===== src/rtl/game_flow_ctrl.sv =====
// game_flow_ctrl: phase sequencer for the dino game (IDLE -> RUNNING ->
// CRASHED -> OVER -> RUNNING ...). Paced by the 60 Hz game tick; reacts to
// the debounced start button and the renderer's collision flag.
//
// Ports:
//   clk, rst_n         clock, asynchronous active-low reset
//   game_tick          one-clk pulse per game frame
//   start_btn          debounced start/jump button (level)
//   crash              collision flag (level)
//   run_en             high while RUNNING
//   freeze             high while CRASHED
//   obstacle_speed     obstacle scroll speed, pixels per tick
//   game_start_pulse   one-clk pulse on entry to RUNNING
//   game_over_pulse    one-clk pulse on entry to CRASHED
//   state              IDLE=0, RUNNING=1, CRASHED=2, OVER=3
module game_flow_ctrl #(
   parameter int unsigned SPEED_STEP_TICKS = 600,
   parameter int unsigned MAX_SPEED        = 7,
   parameter int unsigned FREEZE_TICKS     = 60,
   parameter int unsigned RESTART_LOCKOUT  = 30
) (
   input  logic       clk,
   input  logic       rst_n,
   input  logic       game_tick,
   input  logic       start_btn,
   input  logic       crash,
   output logic       run_en,
   output logic       freeze,
   output logic [2:0] obstacle_speed,
   output logic       game_start_pulse,
   output logic       game_over_pulse,
   output logic [1:0] state
);

   localparam int unsigned MAX_A   = (SPEED_STEP_TICKS > FREEZE_TICKS) ? SPEED_STEP_TICKS : FREEZE_TICKS;
   localparam int unsigned MAX_CNT = (MAX_A > RESTART_LOCKOUT) ? MAX_A : RESTART_LOCKOUT;
   localparam int unsigned CNT_W   = $clog2(MAX_CNT) + 1;

   localparam logic [CNT_W-1:0] STEP_LAST   = CNT_W'(SPEED_STEP_TICKS - 1);
   localparam logic [CNT_W-1:0] FREEZE_LAST = CNT_W'(FREEZE_TICKS - 1);
   localparam logic [CNT_W-1:0] LOCKOUT     = CNT_W'(RESTART_LOCKOUT);
   localparam logic [2:0]       SPEED_MAX   = 3'(MAX_SPEED);

   typedef enum logic [1:0] {
      ST_IDLE    = 2'd0,
      ST_RUNNING = 2'd1,
      ST_CRASHED = 2'd2,
      ST_OVER    = 2'd3
   } state_t;

   state_t           state_q, state_d;
   logic [CNT_W-1:0] tick_cnt_q, tick_cnt_d;
   logic [2:0]       speed_d;
   logic             start_q;
   logic             start_rise_q;
   logic             start_pulse_d, over_pulse_d;
   logic             run_en_d, freeze_d;

   assign state = state_q;

   // Registers; start_q resets high so a button held through reset is not a press.
   always_ff @(posedge clk or negedge rst_n) begin
      if (!rst_n) begin
         state_q          <= ST_IDLE;
         tick_cnt_q       <= '0;
         obstacle_speed   <= 3'd0;
         start_q          <= 1'b1;
         start_rise_q     <= 1'b0;
         run_en           <= 1'b0;
         freeze           <= 1'b0;
         game_start_pulse <= 1'b0;
         game_over_pulse  <= 1'b0;
      end else begin
         state_q          <= state_d;
         tick_cnt_q       <= tick_cnt_d;
         obstacle_speed   <= speed_d;
         start_q          <= start_btn;
         start_rise_q     <= start_btn & ~start_q;
         run_en           <= run_en_d;
         freeze           <= freeze_d;
         game_start_pulse <= start_pulse_d;
         game_over_pulse  <= over_pulse_d;
      end
   end

   // Next-state, counter, speed and pulse logic.
   always_comb begin
      state_d       = state_q;
      tick_cnt_d    = tick_cnt_q;
      speed_d       = obstacle_speed;
      start_pulse_d = 1'b0;
      over_pulse_d  = 1'b0;

      case (state_q)
         ST_IDLE: begin
            if (start_rise_q) begin
               state_d       = ST_RUNNING;
               tick_cnt_d    = '0;
               speed_d       = 3'd1;
               start_pulse_d = 1'b1;
            end
         end
         ST_RUNNING: begin
            // Crash pre-empts any speed step on the same cycle.
            if (crash) begin
               state_d      = ST_CRASHED;
               tick_cnt_d   = '0;
               over_pulse_d = 1'b1;
            end else if (game_tick) begin
               if (tick_cnt_q == STEP_LAST) begin
                  tick_cnt_d = '0;
                  if (obstacle_speed < SPEED_MAX) begin
                     speed_d = obstacle_speed + 3'd1;
                  end
               end else begin
                  tick_cnt_d = tick_cnt_q + CNT_W'(1);
               end
            end
         end
         ST_CRASHED: begin
            if (game_tick) begin
               if (tick_cnt_q == FREEZE_LAST) begin
                  state_d    = ST_OVER;
                  tick_cnt_d = '0;
               end else begin
                  tick_cnt_d = tick_cnt_q + CNT_W'(1);
               end
            end
         end
         ST_OVER: begin
            // Start beats a simultaneous tick once the lockout has expired.
            if (start_rise_q && (tick_cnt_q == LOCKOUT)) begin
               state_d       = ST_RUNNING;
               tick_cnt_d    = '0;
               speed_d       = 3'd1;
               start_pulse_d = 1'b1;
            end else if (game_tick && (tick_cnt_q != LOCKOUT)) begin
               tick_cnt_d = tick_cnt_q + CNT_W'(1);
            end
         end
         default: begin
            state_d    = ST_IDLE;
            tick_cnt_d = '0;
         end
      endcase

      run_en_d = (state_d == ST_RUNNING);
      freeze_d = (state_d == ST_CRASHED);
   end

endmodule


===== config.mk =====
export PLATFORM = ihp-sg13g2
export DESIGN_NAME = game_flow_ctrl
export DESIGN_NICKNAME = d
export VERILOG_FILES = /design/src/rtl/game_flow_ctrl.sv
export SDC_FILE = /design/constraint.sdc
export NUM_CORES = 1
export LEC_CHECK = 0
export BUFFER_PORTS_ARGS = -buffer_cell sg13g2_buf_4
export CAP_MARGIN = 10
export CORE_MARGIN = 22
export CORE_UTILIZATION = 53
export CTS_CLUSTER_DIAMETER = 100
export CTS_CLUSTER_SIZE = 4
export DETAILED_ROUTE_END_ITERATION = 10
export GPL_TIMING_DRIVEN = 0
export PLACE_DENSITY_LB_ADDON = 0.15
export SLEW_MARGIN = 10
export SYNTH_ARGS = -nofsm -noshare
export SYNTH_HDL_FRONTEND = slang
export SYNTH_SLANG_ARGS = --single-unit

===== constraint.sdc =====
create_clock -name clk -period 1.1 [get_ports clk]
set_clock_uncertainty 0.1 [all_clocks]
set_input_delay 0.22 -clock clk [delete_from_list [all_inputs] [get_ports clk]]
set_output_delay 0.22 -clock clk [all_outputs]
set_load 0.02 [all_outputs]

==> results of run 1 <==
[Yosys cell counts]
cell type | number | share of area
a21o_1 | 3 | 0.016
a21oi_1 | 10 | 0.038
a21oi_2 | 1 | 0.0061
a221oi_1 | 3 | 0.018
a22oi_1 | 3 | 0.014
and2_1 | 3 | 0.011
and3_1 | 1 | 0.0054
buf_2 | 1 | 0.0038
buf_8 | 1 | 0.0099
dfrbpq_1 | 22 | 0.45
inv_1 | 12 | 0.028
nand2_1 | 14 | 0.043
nand2_2 | 2 | 0.0092
nand2b_1 | 7 | 0.027
nand2b_2 | 2 | 0.012
nand3_1 | 5 | 0.019
nand3b_1 | 1 | 0.0054
nand4_1 | 7 | 0.032
nor2_1 | 17 | 0.052
nor2b_1 | 3 | 0.011
nor3_1 | 4 | 0.015
nor3_2 | 2 | 0.014
nor4_1 | 3 | 0.014
nor4_2 | 3 | 0.028
o21ai_1 | 20 | 0.077
or2_1 | 2 | 0.0077
or3_1 | 2 | 0.011
or3_2 | 1 | 0.0061
or4_1 | 2 | 0.012
[kinds of logic (layout without fill, tap and decap cells)]
group,after synthesis,count (layout),synth area share
DFF,22,22,0.454
AOI/OAI and AO/OA,40,40,0.169
buffers and inverters,14,80,0.0413
and+or+nand+nor,81,81,0.335
[layout make-up]
cell class	instances	area, um^2	share of cell area
multi-input cells	121	1310	0.411
clock buffers	6	52.6	0.0165
inverters	12	67.1	0.0211
repair buffers	59	621	0.195
clock inverters	2	10.9	0.00342
plain buffers	1	23.6	0.00741
flip-flops and latches	22	1100	0.346
[per-stage QoR]
step                utilization  hold WS [ps]  std cells  instance area (um^2)  power, W
detailed placement        0.622           157        179                  2670   0.00160
global placement          0.606           154        170                  2600   0.00156
finish                    0.743          35.4        223                  3180   0.00201
global route              0.743          15.8        223                  3180   0.00209
floorplan                     -           149        157                  2410   0.00148
CTS                       0.721          27.3        216                  3090   0.00197
[layer usage]
metal | share of wire | wire (um) | GRT usage | vias to the layer above
Metal4 | 0.11 | 604 | 0.000791 | 2
Metal3 | 0.40 | 2200 | 0.0864 | 107
Metal1 | - | - | - | 708
Metal5 | 0.0040 | 22 | 0 | -
Metal2 | 0.49 | 2680 | 0.169 | 682
[how the worst max path moves through the flow]
stage / end / slack [ps]
global route: tick_cnt_q[3] / -350
floorplan: tick_cnt_q[9] / -130
CTS: obstacle_speed[1] / -230
finish: tick_cnt_q[4] / -240
detailed placement: tick_cnt_q[9] / -530
global placement: tick_cnt_q[3] / -290
[flip-flops by register name (all words and copies together), names as in the netlist]
name / flops
game_start_pulse: 1
start_q: 1
freeze: 1
run_en: 1
obstacle_speed: 3
state: 2
game_over_pulse: 1
start_rise_q: 1
tick_cnt_q: 11
[where the power goes]
part / internal [W] / switching, W
sequential: 0.00119 / 0.0000561
clock: 0.000107 / 0.000175
combinational: 0.000206 / 0.000271
total: 0.00151 / 0.000502
[critical path, cell delays in order (launching register included)]
cell	delay, ps
dfrbpq_2	200
nand2b_2	140
nor4_2	190
buf_1	120
a21oi_2	100
o21ai_1	70
buf_4	130
o21ai_1	60
a21o_1	120
[timing repair]
action | CTS | global route
endpoints found under the setup margin | 17 | 19
gates resized for setup | 35 | 10
setup buffers | 30 | 8
pin swaps | 30 | 6
[cells in the final DEF, fill, tap and decap left out, drive strengths merged]
| master | instances |
|---|---|
| nand2 | 16 |
| and2 | 3 |
| o21ai | 20 |
| nand3b | 1 |
| a22oi | 3 |
| or4 | 2 |
| nand2b | 9 |
| nand4 | 7 |
| a21o | 3 |
| dfrbpq | 22 |
| nor2 | 17 |
| nor3 | 6 |
| nor4 | 6 |
| nand3 | 5 |
| and3 | 1 |
| or2 | 2 |
| buf | 66 |
| or3 | 3 |
| nor2b | 3 |
| inv | 14 |
| a221oi | 3 |
| a21oi | 11 |
==> metrics, run 1 <==
status=complete, but fails checks; failing checks=negative setup slack; first-pass GRT wire length=8.38 mm; number of nets in the layout=approximately 230; diode count=0; Mapped Cells=~160; Worst Path Max Fanout=4; Core Footprint=between 4000 and 5000 um^2; Final Slew Violations=0; sequential-to-total area share from yosys stat=0.454; TritonCTS clock tree=built; final worst-path cycle share=1.22; H-tree levels=2; max-cap viol count=0; setup tns final=-2860 ps; starting density of the core=0.553; number of DRC markers in iteration 0=roughly 150; share of cells above drive strength 1=0.368; RSZ-0062 raised after global routing=true; DRC Markers=0; total gr overflow=0; r2r setup slk=-240 ps; P&R area growth vs syn=34.3%; max-fanout violation count=0; Fillers=roughly 180; reg2reg end=tick_cnt_q[4]; Detail Route Antenna Nets=0; Worst Setup SP=tick_cnt_q[5]; per-cell routed wire length=~25 um; I/O pin count=14; worst path arrival time=between 1000 and 1500 ps; Die Span X=between 100 and 150 um; CP Data Required Time=around 1100 ps; largest net degree at the start of global routing=9; IO buf count=13; GPL Wtd Cong=between 0.5 and 0.6; PnR worst setup slack=-243 ps; hold_buf cts=0; number of synthesized register bits=22; Worst-path clk slew=70 ps; pwr/cell area=approximately 630 nW/um^2; maximum root-to-sink buffer count=2; TritonCTS Buffers=5; fmax=roughly 0.74 GHz; kind of critical path=reg2reg; # rows=17; Tapcells=0; Die ar.=12300 um^2; startpoint types=register; Root Driver=buf_2; final setup violation count=18; Static Leak=approximately 93 nW; CP endpoint kind=register; hold depth=2; Hold Crit Endpoint=start_q; synth warn=1; GRT Total Usage=0.0613; Die Height=~110 um; drt pass-1 iters=4; vias per inst=roughly 6.7; Slew HR=0.906; antenna violations before repair=0; Syn Nets=around 160; R2R cell count=8; minimum clock period after layout=1340 ps; Fin. Hold Viols=0; reg-to-reg critical path startpoint=tick_cnt_q[5]; dpl ws=-531 ps; routed wire length=~5.5 mm; vias in the first global route=~1300; Syn Area/Cell=around 15 um^2; clock latency on the worst-skew pair=200 ps; hold_sp=start_btn; dpl hpwl=3.60 mm; Unique masters post-synth=29; Worst-Margin Slew=between 200 and 250 ps; Clock Sinks=22; Via Count=between 1000 and 1500; worst min path class=in2reg; Peak VDD IR=between 9 and 10 mV; post-synthesis cell area=between 2000 and 2500 um^2
Power figures use the tool's default switching activity.
==> run 2, diff against run 1 <==
--- a/config.mk
+++ b/config.mk
@@ -5,11 +5,11 @@
 export SDC_FILE = /design/constraint.sdc
 export NUM_CORES = 1
 export LEC_CHECK = 0
+export ABC_AREA = 1
 export BUFFER_PORTS_ARGS = -buffer_cell sg13g2_buf_4
 export CAP_MARGIN = 10
 export CORE_MARGIN = 22
-export CORE_UTILIZATION = 53
-export CTS_CLUSTER_DIAMETER = 100
+export CORE_UTILIZATION = 38
 export CTS_CLUSTER_SIZE = 4
 export DETAILED_ROUTE_END_ITERATION = 10
 export GPL_TIMING_DRIVEN = 0
==> metrics, run 2 <==
I/O pin count=14 (unchanged); failing checks=negative setup slack; Via Count=1223 (-18%); Worst path most repeated cell=nand2_1; largest net degree at the start of global routing=9 (unchanged); Inst Count DP=172 (-3.9%); final worst-path cycle share=1.18 (-0.0387); H-tree levels=2 (unchanged); post-synthesis cell area=2220 um^2 (-6.4%); cell breakdown of the critical path=inv_4 -> nand2_2 -> nor3_2 -> nand3_1 -> buf_2 -> a21oi_2 -> nand4_1 -> nand2_1 -> nand2_1; Final Slew Violations=0 (unchanged); fmax=0.769 GHz (+3.3%); P&R area growth vs syn=37.5%; Slew HR=0.905 (about the same); Worst Path Max Fanout=3 (-1); synth warn=1 (unchanged); DP Area=2480 um^2 (-7.0%); status=complete, but fails checks; post-synth top area cell=dfrbpq_1; starting density of the core=0.385 (-0.169); TritonCTS clock tree=built; CP Data Required Time=1080 ps (-20 ps); number of nets in the layout=226 (-0.44%); worst path arrival time=1280 ps (-60 ps); Root Driver=buf_4; Static Leak=188 nW (+100%); max-fanout violation count=0 (unchanged); sequential-to-total area share from yosys stat=0.486 (+0.0312); commonest non-fill, non-tap cells in the layout=42 x buf_1, 27 x nand2_1, 18 x buf_4; vias in the first global route=1195 (-8.9%); multi-input logic area=1110 um^2 (-15%); pwr/cell area=911 nW/um^2 (+44%); Syn Area/Cell=14.4 um^2 (-4.6%); Finished Layout Cells=221 (-0.90%); routed wire length=4.55 mm (-17%); hold_buf cts=0 (unchanged); Worst-Margin Slew=238 ps (+1.39 ps); vias per inst=5.53 (-18%); Die Span X=120 um (+8.6%); Detail Route Antenna Nets=0 (unchanged); r2r setup slk=-200 ps (+40 ps); Worst-path clk slew=40 ps (-30 ps); top cells by area, synth=dfrbpq_1 49%, nand2_1 12%, nand3_1 6.5%; dpl ws=-438 ps (+93.0 ps); CP peak stage delay=200 ps (about the same); antenna violations before repair=0 (unchanged); post-route cell area=3050 um^2 (-4.2%); Die ar.=14500 um^2 (+18%); IO buf count=13 (unchanged); per-cell routed wire length=20.6 um (-17%); setup tns final=-2380 ps (+481 ps); first-pass GRT wire length=7.01 mm (-16%); # rows=20 (+3); Main synth FF type=dfrbpq_1; top-count cell post-synth=nand2_1; clock latency on the worst-skew pair=190 ps (about the same); minimum clock period after layout=1300 ps (-42.5 ps); Post-synth top cells=36 x nand2_1, 22 x dfrbpq_1, 16 x nand3_1, 15 x inv_1, 15 x nor2_1; Top reg by flops=tick_cnt_q; Core Footprint=5770 um^2 (+35%); Tapcells=0 (unchanged); startpoint types=register; worst-path cell with the longest stage delay=dfrbpq_2; Fin. Hold Viols=0 (unchanged); final setup violation count=17 (-1); Synth top area share=0.486 (+0.0312); Mapped Cells=154 (-1.9%); CP endpoint kind=register; Pwr Total=0.00278 W (+38%); total gr overflow=0 (unchanged); Die Height=120 um (+8.6%); max FFs per register=11 (unchanged); drt pass-1 iters=4 (unchanged); most common cell after layout, fill and taps aside=buf_1; TritonCTS Buffers=5 (unchanged); Fillers=331 (+81%); kind of critical path=reg2reg; DRC Markers=0 (unchanged); worst min path class=in2reg; Syn Nets=159 (-1.9%); diode count=0 (unchanged); Reg area=1100 um^2 (unchanged); max-cap viol count=0 (unchanged); Unique masters post-synth=22 (-24%); Clock Sinks=22 (unchanged); number of DRC markers in iteration 0=57 (-63%); number of synthesized register bits=22 (unchanged); share of cells above drive strength 1=0.335 (-0.0329); maximum root-to-sink buffer count=2 (unchanged); PnR worst setup slack=-201 ps (+42.5 ps); RSZ-0062 raised after global routing=true; dpl hpwl=3.00 mm (-17%); GRT Total Usage=0.0444 (-0.0169); GPL Wtd Cong=0.486 (-5.7%); Peak VDD IR=7.48 mV (-20%)
[run 2: cell types whose count changed after synthesis, moves of 4 or more]
cell	previous run	this run
o21ai_1	20	6
nand2b_1	7	3
nand2_1	14	36
nand3_1	5	16
xnor2_1	0	6
[run 2: final cells by class]
type	count	area share
clock inverter	2	0.00357
timing repair buffer	60	0.198
sequential	22	0.361
multi-input combinational	112	0.363
clock buffer	5	0.0238
inverter	19	0.0428
buffer	1	0.00773
[run 2: path summary, 6_finish.rpt]
check                         startpoint                end  cells after the start
max                        tick_cnt_q[5]  obstacle_speed[2]                      9
min                            start_btn            start_q                      2
max reg2reg                tick_cnt_q[5]  obstacle_speed[2]                      9
min reg2reg                      start_q       start_rise_q                      2
max in group asynchronous          rst_n      tick_cnt_q[0]                      3
min in group asynchronous          rst_n      tick_cnt_q[9]                      2
[run 2: layer usage]
layer	wire [um]	up-vias	GRT usage
Metal1	-	647	-
Metal2	2590	544	0.114
Metal3	1820	32	0.0696
Metal4	133	0	0
Metal5	0	-	0
[run 2: worst max-delay path, delay by kind of cell (launching register included)]
family                 cells  cell delay (ps)
AOI/OAI and AO/OA          1               90
buffers and inverters      2              160
DFF                        1              200
and+or+nand+nor            6              640
[run 2: kinds of logic after synthesis]
| kind of cell | after synthesis | share of synthesized area |
|---|---|---|
| compound gates | 14 | 0.0597 |
| simple gates | 91 | 0.347 |
| buf+inv | 20 | 0.0621 |
| xor+xnor | 7 | 0.0458 |
| flops | 22 | 0.486 |
[run 2: through the flow]
step           hold WS [ps]   util
2_1_floorplan           139      -
3_3_place_gp            148  0.423
3_5_place_dp            146  0.430
4_1_cts                41.4  0.503
5_1_grt                34.3  0.529
6_report               49.1  0.529
[run 2: timing repair]
item	4_1_cts	5_1_grt
pin swaps	15	10
gates resized for setup	29	8
setup buffers	32	17
setup endpoints to repair	16	19
[run 2: report_power, final]
part | total (W) | switching (W) | internal (W)
sequential | 0.00147 | 0.000116 | 0.00135
combinational | 0.000960 | 0.000480 | 0.000480
clock | 0.000351 | 0.000178 | 0.000173
total | 0.00278 | 0.000774 | 0.00201
